==> config.mk <==
export PLATFORM = ihp-sg13g2
export DESIGN_NAME = seven_segment_scan
export DESIGN_NICKNAME = d
export VERILOG_FILES = /design/src/rtl/seven_segment_scan.sv
export SDC_FILE = /design/constraint.sdc
export NUM_CORES = 1
export LEC_CHECK = 0
export ABC_CLOCK_PERIOD_IN_PS = 1000
export BUFFER_PORTS_ARGS = -buffer_cell sg13g2_buf_2
export CORE_MARGIN = 20
export CORE_UTILIZATION = 52
export DETAILED_ROUTE_END_ITERATION = 8
export GPL_TIMING_DRIVEN = 0
export PLACE_DENSITY = 0.77
export SYNTH_ARGS = -nofsm -noshare
export SYNTH_HDL_FRONTEND = slang
export SYNTH_SLANG_ARGS = --single-unit
export TNS_END_PERCENT = 5
==> constraint.sdc <==
create_clock -name clk -period 1 [get_ports clk]
set_input_delay 0.15 -clock clk [delete_from_list [all_inputs] [get_ports clk]]
set_output_delay 0.15 -clock clk [all_outputs]
set_load 0.01 [all_outputs]
==> src/rtl/seven_segment_scan.sv <==
// seven_segment_scan
// ------------------
// Time-multiplexed driver for a NUM_DIGITS seven-segment display.
//
// The load strobe captures a packed hex value, a per-digit blank mask and the
// leading-zero-blanking enable into shadow registers. A prescaler produces one
// refresh tick every REFRESH_DIV cycles. Each tick moves the scan to the next
// digit. A blink counter driven by the ticks toggles a blink phase every
// BLINK_TICKS ticks while blink_en is high.
//
// All outputs are registered. They are computed from the state held before
// the edge, so seg_out and dig_sel always change together.
//
// Ports:
//   clk         in   system clock, all state on the rising edge
//   rst         in   synchronous active-high reset
//   load        in   single-cycle strobe, captures value_in/blank_mask/lzb_en
//   value_in    in   packed nibbles, digit 0 in bits [3:0]
//   blank_mask  in   bit i = 1 forces digit i dark
//   lzb_en      in   leading-zero blanking enable
//   blink_en    in   live blink enable (not latched)
//   seg_out     out  segments {g,f,e,d,c,b,a}, active-low
//   dig_sel     out  digit enables, active-low, one-hot-low after reset
//   tick        out  one-cycle pulse at each digit advance
module seven_segment_scan #(
    parameter int NUM_DIGITS  = 4,
    parameter int REFRESH_DIV = 50000,
    parameter int BLINK_TICKS = 250
) (
    input  logic                      clk,
    input  logic                      rst,
    input  logic                      load,
    input  logic [4*NUM_DIGITS-1:0]   value_in,
    input  logic [NUM_DIGITS-1:0]     blank_mask,
    input  logic                      lzb_en,
    input  logic                      blink_en,
    output logic [6:0]                seg_out,
    output logic [NUM_DIGITS-1:0]     dig_sel,
    output logic                      tick
);

    localparam int IDX_W   = (NUM_DIGITS > 1) ? $clog2(NUM_DIGITS) : 1;
    localparam int PRESC_W = $clog2(REFRESH_DIV);
    localparam int BLINK_W = (BLINK_TICKS > 1) ? $clog2(BLINK_TICKS) : 1;

    localparam logic [IDX_W-1:0]   IDX_LAST   = IDX_W'(NUM_DIGITS - 1);
    localparam logic [PRESC_W-1:0] PRESC_LAST = PRESC_W'(REFRESH_DIV - 1);
    localparam logic [BLINK_W-1:0] BLINK_LAST = BLINK_W'(BLINK_TICKS - 1);

    localparam logic [6:0] SEG_DARK = 7'b1111111;

    // ------------------------------------------------------------------
    // State
    // ------------------------------------------------------------------
    logic [4*NUM_DIGITS-1:0] value_q, value_d;
    logic [NUM_DIGITS-1:0]   mask_q,  mask_d;
    logic                    lzb_q,   lzb_d;
    logic [PRESC_W-1:0]      presc_q, presc_d;
    logic [IDX_W-1:0]        idx_q,   idx_d;
    logic [BLINK_W-1:0]      blink_cnt_q, blink_cnt_d;
    logic                    blink_ph_q,  blink_ph_d;
    logic [6:0]              seg_q,   seg_d;
    logic [NUM_DIGITS-1:0]   dig_sel_q, dig_sel_d;
    logic                    tick_q,  tick_d;

    // ------------------------------------------------------------------
    // Per-digit helpers
    // ------------------------------------------------------------------
    logic [3:0]            nib [NUM_DIGITS];
    logic [NUM_DIGITS-1:0] nib_zero;
    logic [NUM_DIGITS-1:0] upper_zero;   // bit i: nibbles i..NUM_DIGITS-1 all zero

    genvar gi;
    generate
        for (gi = 0; gi < NUM_DIGITS; gi++) begin : g_digit
            assign nib[gi]       = value_q[4*gi +: 4];
            assign nib_zero[gi]  = (value_q[4*gi +: 4] == 4'h0);
            assign dig_sel_d[gi] = (idx_q != IDX_W'(gi));
            if (gi == NUM_DIGITS - 1) begin : g_top
                assign upper_zero[gi] = nib_zero[gi];
            end else begin : g_chain
                assign upper_zero[gi] = nib_zero[gi] & upper_zero[gi+1];
            end
        end
    endgenerate

    function automatic logic [6:0] hex_decode(input logic [3:0] h);
        logic [6:0] s;
        case (h)
            4'h0:    s = 7'b1000000;
            4'h1:    s = 7'b1111001;
            4'h2:    s = 7'b0100100;
            4'h3:    s = 7'b0110000;
            4'h4:    s = 7'b0011001;
            4'h5:    s = 7'b0010010;
            4'h6:    s = 7'b0000010;
            4'h7:    s = 7'b1111000;
            4'h8:    s = 7'b0000000;
            4'h9:    s = 7'b0010000;
            4'hA:    s = 7'b0001000;
            4'hB:    s = 7'b0000011;
            4'hC:    s = 7'b1000110;
            4'hD:    s = 7'b0100001;
            4'hE:    s = 7'b0000110;
            default: s = 7'b0001110;   // 4'hF
        endcase
        return s;
    endfunction

    // ------------------------------------------------------------------
    // Next-state logic
    // ------------------------------------------------------------------
    logic terminal;
    logic dark;

    always_comb begin
        terminal = (presc_q == PRESC_LAST);

        value_d = value_q;
        mask_d  = mask_q;
        lzb_d   = lzb_q;
        if (load) begin
            value_d = value_in;
            mask_d  = blank_mask;
            lzb_d   = lzb_en;
        end

        presc_d = terminal ? '0 : presc_q + 1'b1;

        idx_d = idx_q;
        if (terminal) begin
            idx_d = (idx_q == IDX_LAST) ? '0 : idx_q + 1'b1;
        end

        // Blink state is parked at zero whenever blinking is off, so a new
        // blink_en always starts with a full visible half-period.
        blink_cnt_d = blink_cnt_q;
        blink_ph_d  = blink_ph_q;
        if (!blink_en) begin
            blink_cnt_d = '0;
            blink_ph_d  = 1'b0;
        end else if (terminal) begin
            if (blink_cnt_q == BLINK_LAST) begin
                blink_cnt_d = '0;
                blink_ph_d  = ~blink_ph_q;
            end else begin
                blink_cnt_d = blink_cnt_q + 1'b1;
            end
        end

        // Digit 0 is never leading-zero blanked so an all-zero value shows "0".
        dark = mask_q[idx_q]
             | (lzb_q & (idx_q != '0) & upper_zero[idx_q])
             | (blink_en & blink_ph_q);

        seg_d  = dark ? SEG_DARK : hex_decode(nib[idx_q]);
        tick_d = terminal;
    end

    // ------------------------------------------------------------------
    // Registers
    // ------------------------------------------------------------------
    always_ff @(posedge clk) begin
        if (rst) begin
            value_q     <= '0;
            mask_q      <= '0;
            lzb_q       <= 1'b0;
            presc_q     <= '0;
            idx_q       <= '0;
            blink_cnt_q <= '0;
            blink_ph_q  <= 1'b0;
            seg_q       <= SEG_DARK;
            dig_sel_q   <= '1;
            tick_q      <= 1'b0;
        end else begin
            value_q     <= value_d;
            mask_q      <= mask_d;
            lzb_q       <= lzb_d;
            presc_q     <= presc_d;
            idx_q       <= idx_d;
            blink_cnt_q <= blink_cnt_d;
            blink_ph_q  <= blink_ph_d;
            seg_q       <= seg_d;
            dig_sel_q   <= dig_sel_d;
            tick_q      <= tick_d;
        end
    end

    assign seg_out = seg_q;
    assign dig_sel = dig_sel_q;
    assign tick    = tick_q;

endmodule

Word-level counts from Yosys, hierarchy flattened
Memories as Yosys holds them, arrays and structs flattened. A register that Yosys moved wholly into a read port is not among the register bits. Index checks and enable logic that the tools add are counted. W data, S select, Z words.

Output and inout bits: 12. Bits of input ports: 25. Memory bits (read-only): 112. Memories: 1. Register bits after elaboration: 53.

Add/sub/neg operators: 3. Bitwise gates (word level): 11. Order comparisons: 2. Equality and inequality tests: 6. Reductions and logical operators: 9. Multiplexer cells: 9.

Memories: (no name shown) (words 16, width 7, rd ports 1, clocked after Yosys merged registers in 1, write ports 0, line 89) `case (h)`.

Operator list (number): $add A16 B1 Y16 const B (1); $eq A16 B16 Y1 const B (1); $logic_not A4 Y1 (4); $add A8 B1 Y8 const B (1); $bmux W4 S2 (1); $eq A8 B8 Y1 const B (1); $mux W4 (2); $mux W8 (1); $and A1 B1 Y1 (6); $reduce_or A2 Y1 (3); $bmux W1 S2 (2); $ne A2 B2 Y1 const B (2); $ge A3 B3 Y1 const B (1); $lt A2 B3 Y1 const B (1); $not A2 Y3 (1); $add A2 B1 Y2 const B (1); $eq A2 B2 Y1 const B (1); $mux W1 (2); $mux W2 (1); $ne A2 B1 Y1 const B (1); $not A1 Y1 (2); $or A1 B1 Y1 (2); $reduce_and A2 Y1 (1); $reduce_bool A2 Y1 (1).

Logic depth before layout (Yosys ltp)
Gate-level depths: netlist (run 1).

Depth after elaboration: 10. Depth in mapped cells: 8.

Worst setup path before layout (run 1)
OpenSTA, ideal clock, no wires.

Path kind: register to register. From: register presc_q[1]. To: register presc_q[11]. Stages on the path, launching flop included: 9. Path slack: -127 ps. Period minus slack after synthesis: 1127 ps. Data arrival time: 1007 ps. Library setup time: 120 ps. Cell sequence: dfrbpq_1 -> nand4_1 -> buf_4 -> nor4_2 -> and2_2 -> or2_1 -> buf_8 -> buf_16 -> nor2_2.

Longest elaborated chain between the ends: 2.

RTL lines: start, declared (line 58) `logic [PRESC_W-1:0] presc_q, presc_d;`; start signal, assigned (line 179) `presc_q <= presc_d;`; branches (longest 2 deep; another with $add A16 B1 Y16).

Parallel ways; which one is timed is not known. A chain may end at the register's enable or synchronous reset.

Final worst setup path (run 1)
From: register presc_q[3]. To: register presc_q[5].

The elaborated chain is that of the path after synthesis.

==> metrics.md, run 1 <==
| Metric | Value |
|---|---|
| FMAX | 825.5 MHz |
| Design area | 7738 um^2 |
| Row count | 26 |
| Worst hold slack | 0.02249 ns |
| Type of origin of the critical path | flop |
| Die H | roughly 140 um |
| Initial antenna violation count | 0 |
| Nets | 510 |
| Launching point of the worst reg2reg path | presc_q[3] |
| Metal4 WL | ~420 um |
| Post-synth top cells | dfrbpq_1, nand2_1, a21oi_1 |
| Initial DRT Pass Iterations | 4 |
| Seq cells post-synth | 60 |
| Share of layout cells above drive strength 1 | 22.29% |
| Multi-input gate area | around 2400 um^2 |
| Clock skew | around 0.0056 ns |
| Die X-Extent | ~140 um |
| Number of routed nets with antenna violations | 0 |
| Max-slew violations | 0 |
| CTS root buffer | buf_4 |
| Ant diodes | 0 |
| DRT iter0 DRCs | 170 |
| HPWL Detailed | between 7000 and 8000 um |
| Final setup violation count | 33 |
| Syn_area_per_cell | 17.59 um^2 |
| Violated checks | fanout limit, setup timing |
| Vias in the first global route | around 2600 |
| Total CTS buffers | 17 |
| PD cells | 750.4 nW/um^2 |
| GPL Wtd Cong | approximately 0.49 |
| Routed wl Metal3 | roughly 4100 um |
| Final hold violations | 0 |
| Total GRT Usage | between 7 and 8% |
| CTS tree | done |
| Worst-Skew Late Latency | 0.33 ns |
| Max IR drop VDD | 10.57 mV |
| Synth area leader | dfrbpq_1 |
| Synth area leaders | dfrbpq_1, a21oi_1, nand2_1 |
| Filler cell count | approximately 410 |
| Area growth, synth to finish | 37.89% |
| Compound-cell area share of the yosys netlist | under 10% |
| Most frequent CP cell | buf_16 |
| R2R setup slack | -0.21 ns |
| TAP cells | 0 |
| Setup crit end kind | flop |
| Placed instance area | around 6500 um^2 |
| Starting Density | between 50% and 60% |
| Worst slew margin | roughly 90% |
| Final WS setup | -0.2114 ns |
| Worst EP required | between 1 and 1.5 ns |
| Post-synthesis xor/xnor area fraction | 4.656% |
| Register area | between 2000 and 3000 um^2 |
| Post-synthesis cell type count | 33 |
| Die ar. | 20700 um^2 |
| Clock buffer depth | 2 |
| Static Leak | between 200 and 250 nW |
| CTS HTree Levels | 4 |
| Clk slew on worst S/H paths | approximately 0.03 ns |
| Multiplexer share of the synthesized area | between 3 and 4% |
| Global-route wire length before repair | approximately 16000 um |
| Crit path kind | flop to flop |
| Cells after Synth | around 320 |
| Main combinational cell family by area after synthesis | simple AND/OR/NAND/NOR gates |
| DRC | 0 |
| Max Cap Viol | 0 |
| DR vias/cell | ~5.3 |
| Pin count of the biggest net entering global routing | 17 |
| Detailed-route via count | ~2600 |
| Synth Flop Type | dfrbpq_1 |
| Cell chain of the critical path | nand4_1 > buf_4 > nor4_2 > buf_1 > and2_2 > or2_1 > buf_8 > buf_16 > buf_16 > nor2_2 |
| Synthesized area | between 5000 and 6000 um^2 |
| WL Metal2 | 6038 um |
| Worst setup startpoint | presc_q[3] |
| Slew @ Worst Pin | roughly 0.24 ns |
| GR Overflow Total | 0 |
| Tcrit/Tclk final | 121.1% |
| Crit path largest cell delay | 0.19 ns |
| WL/cell | around 21 um |
| Simple-gate portion of the synthesized area | between 20% and 30% |
| Pins over their fanout limit | 1 |
| Most frequent cell after synthesis | dfrbpq_1 |
| Top layer in use | Metal5 |
| WP data arrival | roughly 1.4 ns |
| Hold path start | value_in[8] |
| Synth top area share | 52.38% |
| Hold WC Path Type | primary input to flop |
| Sequential area share after synthesis | between 50% and 60% |
| Io pins | 37 |
| Port bufs | 35 |
| RSZ-0062 raised after global routing | yes |
| Final min period | 1.211 ns |
| Critical Path Slowest Stage Cell | dfrbpq_2 |
| CTS sink count | 60 |
| Ys Warns | 1 |
| Core box area | 10190 um^2 |
| Status | finished, violations left |
| Worst Path Max Fanout | 8 |
| Total wire length | ~11000 um |
-- what timing repair did --
item | in CTS | in global routing
gates resized for setup | 39 | 13
hold endpoints to repair | 18 | 1
endpoints found under the setup margin | 33 | 33
hold buffers | 18 | 1
setup buffers | 12 | 7
pin swaps | 16 | 14
-- registers in the layout, summed over array words and instances (netlist names), 2 cells and up --
signal       count
presc_q         16
seg_out          7
blink_cnt_q      8
mask_q           4
value_q         16
idx_q            2
dig_sel          4
-- layout make-up --
cell class                      instances  share of cell area [%]
Buffer                                 20                   4.197
Inverter                                7                  0.4924
Timing Repair Buffer                   88                   13.67
Sequential cell                        60                   38.15
Clock buffer                           28                   6.096
Clock inverter                          4                  0.2814
Multi-Input combinational cell        231                   31.49
Tie cell                               60                   5.627
-- metal layers --
layer / up-vias / track usage [%]
Metal4: 2 / 0
Metal1: 1411 / -
Metal3: 66 / 10.40
Metal5: - / 0
Metal2: 1141 / 19.40
-- final timing paths --
path | end | cells past startpoint
hold / removal | value_q[8] | 3
hold reg to reg | blink_cnt_q[4] | 2
setup / recovery | presc_q[5] | 10
setup reg to reg | presc_q[5] | 10
-- logic make-up after synthesis --
family | after synthesis
buffers and inverters | 27
muxes | 5
other | 1
AOI/OAI and AO/OA | 48
and+or+nand+nor | 160
xor gates and xnor gates | 18
DFF | 60
-- critical path: cells and delay by family, from the launching register on --
kind          cells  cell delay (ns)
flops             1             0.19
buf+inv           5             0.43
simple gates      5             0.47
-- cells in the final DEF (no fill, tap or decap), drive strengths merged, types with 2 or more instances in the layout --
master	count
dfrbpq	60
xor2	8
nand4	4
nand2	41
or3	2
a21oi	36
inv	11
tiehi	60
nor2	26
nand3b	4
nand3	10
dlygate4sd3	19
nor3	8
or4	2
mux4	5
and3	2
nor2b	8
or2	6
nor4	6
and4	3
xnor2	10
o21ai	10
buf	117
and2	9
nand2b	29
-- per-stage QoR --
step           TNS [ns]  instances  util, %  setup slack (ns)  total power [mW]
2_1_floorplan    -1.670        378        -          -0.09071             3.537
5_1_grt          -7.007        498    75.94           -0.2941             5.996
4_1_cts          -4.618        490    74.73           -0.2248             5.806
6_report         -4.970        498    75.94           -0.2114             5.807
3_5_place_dp     -10.75        428    63.50           -0.5170             3.643
3_3_place_gp     -5.361        413    62.43           -0.2300             3.622
-- report_power, final --
group | total, mW | internal, mW | switching (mW)
logic | 0.382 | 0.207 | 0.175
registers | 3.33 | 3.31 | 0.0268
clock network | 2.09 | 1.34 | 0.753
Note: power is estimated with default switching activity, not from simulation.
==> inputs of run 2 (changes only) <==
BUFFER_PORTS_ARGS = -buffer_cell sg13g2_buf_1   (was -buffer_cell sg13g2_buf_2)
GPL_ROUTABILITY_DRIVEN = 1   (was not set)
==> metrics.md, run 2 (same netlist as run 1, synthesis figures left out) <==
| Metric | Value |
|---|---|
| Routed wl Metal3 | 4087 um (-0.92%) |
| Final hold violations | 0 (unchanged) |
| Total GRT Usage | 7.182% (unchanged) |
| Total wire length | 10470 um (-1.3%) |
| Clock buffer depth | 2 (unchanged) |
| WP data arrival | 1.42 ns (about the same) |
| CTS root buffer | buf_4 |
| Max IR drop VDD | 10.24 mV (-3.1%) |
| Port bufs | 35 (unchanged) |
| Top delay family on crit path | simple AND/OR/NAND/NOR gates |
| Design area | 7595 um^2 (-1.9%) |
| WL Metal2 | 6130 um (+1.5%) |
| Final setup violation count | 33 (unchanged) |
| Pins over their fanout limit | 1 (unchanged) |
| Detailed-route via count | 2597 (-0.88%) |
| Placed insts | 428 (unchanged) |
| GPL Wtd Cong | 0.4883 (+0.12%) |
| DRT iter0 DRCs | 123 (-28%) |
| Max-slew violations | 0 (unchanged) |
| Commonest non-fill, non-tap cells in the layout | buf_1, tiehi, dfrbpq_1 |
| Status | finished, violations left |
| Starting Density | 55.07% (unchanged) |
| DR vias/cell | 5.204 (-1.1%) |
| Type of origin of the critical path | flop |
| Final WS setup | -0.2007 ns (+0.01074 ns) |
| Worst-Skew Late Latency | 0.33 ns (about the same) |
| Io pins | 37 (unchanged) |
| CTS sink count | 60 (unchanged) |
| Violated checks | fanout limit, setup timing |
| Worst hold slack | 0.02879 ns (+0.006303 ns) |
| PD cells | 758.7 nW/um^2 (+1.1%) |
| Most common cell after layout, fill and taps aside | buf_1 |
| Die H | 143.9 um (unchanged) |
| Final Power | 5.762 mW (-0.77%) |
| Number of routed nets with antenna violations | 0 (unchanged) |
| Place WS | -0.4889 ns (+0.02813 ns) |
| DRC | 0 (unchanged) |
| Final min period | 1.201 ns (-0.01074 ns) |
| Die ar. | 20700 um^2 (unchanged) |
| Slew @ Worst Pin | 0.2104 ns (-0.03411 ns) |
| Crit path kind | flop to flop |
| Clock skew | 0.008066 ns (+0.002470 ns) |
| CTS tree | done |
| Ant diodes | 0 (unchanged) |
| Placed instance area | 6407 um^2 (-0.98%) |
| FMAX | 832.9 MHz (+0.89%) |
| Cell chain of the critical path | nand4_1 > buf_4 > nor4_2 > buf_1 > and2_2 > or2_1 > buf_8 > buf_16 > buf_16 > nor2_2 |
| Max Cap Viol | 0 (unchanged) |
| Tcrit/Tclk final | 120.1% (-1.1 points) |
| Setup TNS | -4.724 ns (+0.2458 ns) |
| Total CTS buffers | 17 (unchanged) |
| Most frequent CP cell | buf_16 |
| Metal4 WL | 247 um (-41%) |
| TAP cells | 0 (unchanged) |
| Post-Route Utilization | 74.54% (-1.4 points) |
| Filler cell count | 419 (+1.7%) |
| Die X-Extent | 143.9 um (unchanged) |
| Worst EP required | 1.22 ns (about the same) |
| Static Leak | 220.8 nW (+2.2%) |
| Area growth, synth to finish | 35.34% |
| Row count | 26 (unchanged) |
| Register area | 2947 um^2 (-0.18%) |
| Biggest regs | presc_q: 16 flops, value_q: 16 flops, blink_cnt_q: 8 flops |
| Global-route wire length before repair | 16160 um (-1.1%) |
| Core box area | 10190 um^2 (unchanged) |
| HPWL Detailed | 7118 um (+0.90%) |
| Pin count of the biggest net entering global routing | 17 (unchanged) |
| WL/cell | 20.97 um (-1.5%) |
| Initial antenna violation count | 0 (unchanged) |
| GR Overflow Total | 0 (unchanged) |
| Buf/Inv on CP | 5 (unchanged) |
| Share of layout cells above drive strength 1 | 14.43% (-7.9 points) |
| Worst slew margin | 91.61% (+1.4 points) |
| Initial DRT Pass Iterations | 4 (unchanged) |
| Worst Path Max Fanout | 8 (unchanged) |
| Setup crit end kind | flop |
| Critical Path Slowest Stage Cell | dfrbpq_2 |
| Crit path largest cell delay | 0.19 ns (about the same) |
| Top layer in use | Metal4 |
| RSZ-0062 raised after global routing | yes |
| Vias in the first global route | 2632 (+0.34%) |
| Hold WC Path Type | primary input to flop |
| Clk slew on worst S/H paths | 0.03 ns (about the same) |
| Multi-input gate area | 2433 um^2 (-0.15%) |
| Nets | 512 (+0.39%) |
| CTS HTree Levels | 4 (unchanged) |
| Finished Layout Cells | 499 (+0.20%) |
-- run 2: cell types whose count changed in the layout (fill, tap and decap cells not counted), moves of 3 or more --
cell | previous run | this run
buf_2 | 42 | 10
buf_1 | 41 | 76
dfrbpq_1 | 53 | 56
dfrbpq_2 | 7 | 4
-- run 2: repair_timing --
item,CTS,global route
resized for setup,33,8
pin swaps,17,8
endpoints found under the hold margin,18,2
hold buffers,18,2
setup endpoints to repair,33,33
setup buffers,19,3
-- run 2: path summary, 6_finish.rpt --
kind	startpoint	end	slack, ns	depth (start not counted)
setup / recovery	presc_q[3]	presc_q[12]	-0.20	10
hold / removal	value_in[10]	value_q[10]	0.03	3
setup reg to reg	presc_q[3]	presc_q[12]	-0.20	10
hold reg to reg	blink_cnt_q[7]	blink_cnt_q[7]	0.30	2
-- run 2: report_power, final --
part | internal (mW) | switching, mW
logic | 0.189 | 0.171
registers | 3.31 | 0.0279
clock network | 1.33 | 0.742
total | 4.82 | 0.941
-- run 2: area by class of cell --
| type | instances | area share (%) |
|---|---|---|
| repair buffers | 92 | 13.35 |
| plain buffers | 18 | 3.177 |
| multi-input cells | 231 | 32.04 |
| clock inverters | 4 | 0.2867 |
| clock buffers | 27 | 6.116 |
| inverters | 7 | 0.5017 |
| tie cells | 60 | 5.733 |
| flip-flops and latches | 60 | 38.80 |
-- run 2: layer usage --
layer,vias up,GRT usage (%)
Metal1,1418,-
Metal2,1127,19.45
Metal3,52,10.36
Metal4,0,0
Metal5,-,0
-- run 2: worst register-to-register path, stage by stage, from the launching register on --
cell and delay (ns):
dfrbpq_2 0.19, nand4_1 0.12, buf_4 0.11, nor4_2 0.11, buf_1 0.11, and2_2 0.10, or2_1 0.10, buf_8 0.09
buf_16 0.07, buf_16 0.07, nor2_2 0.03
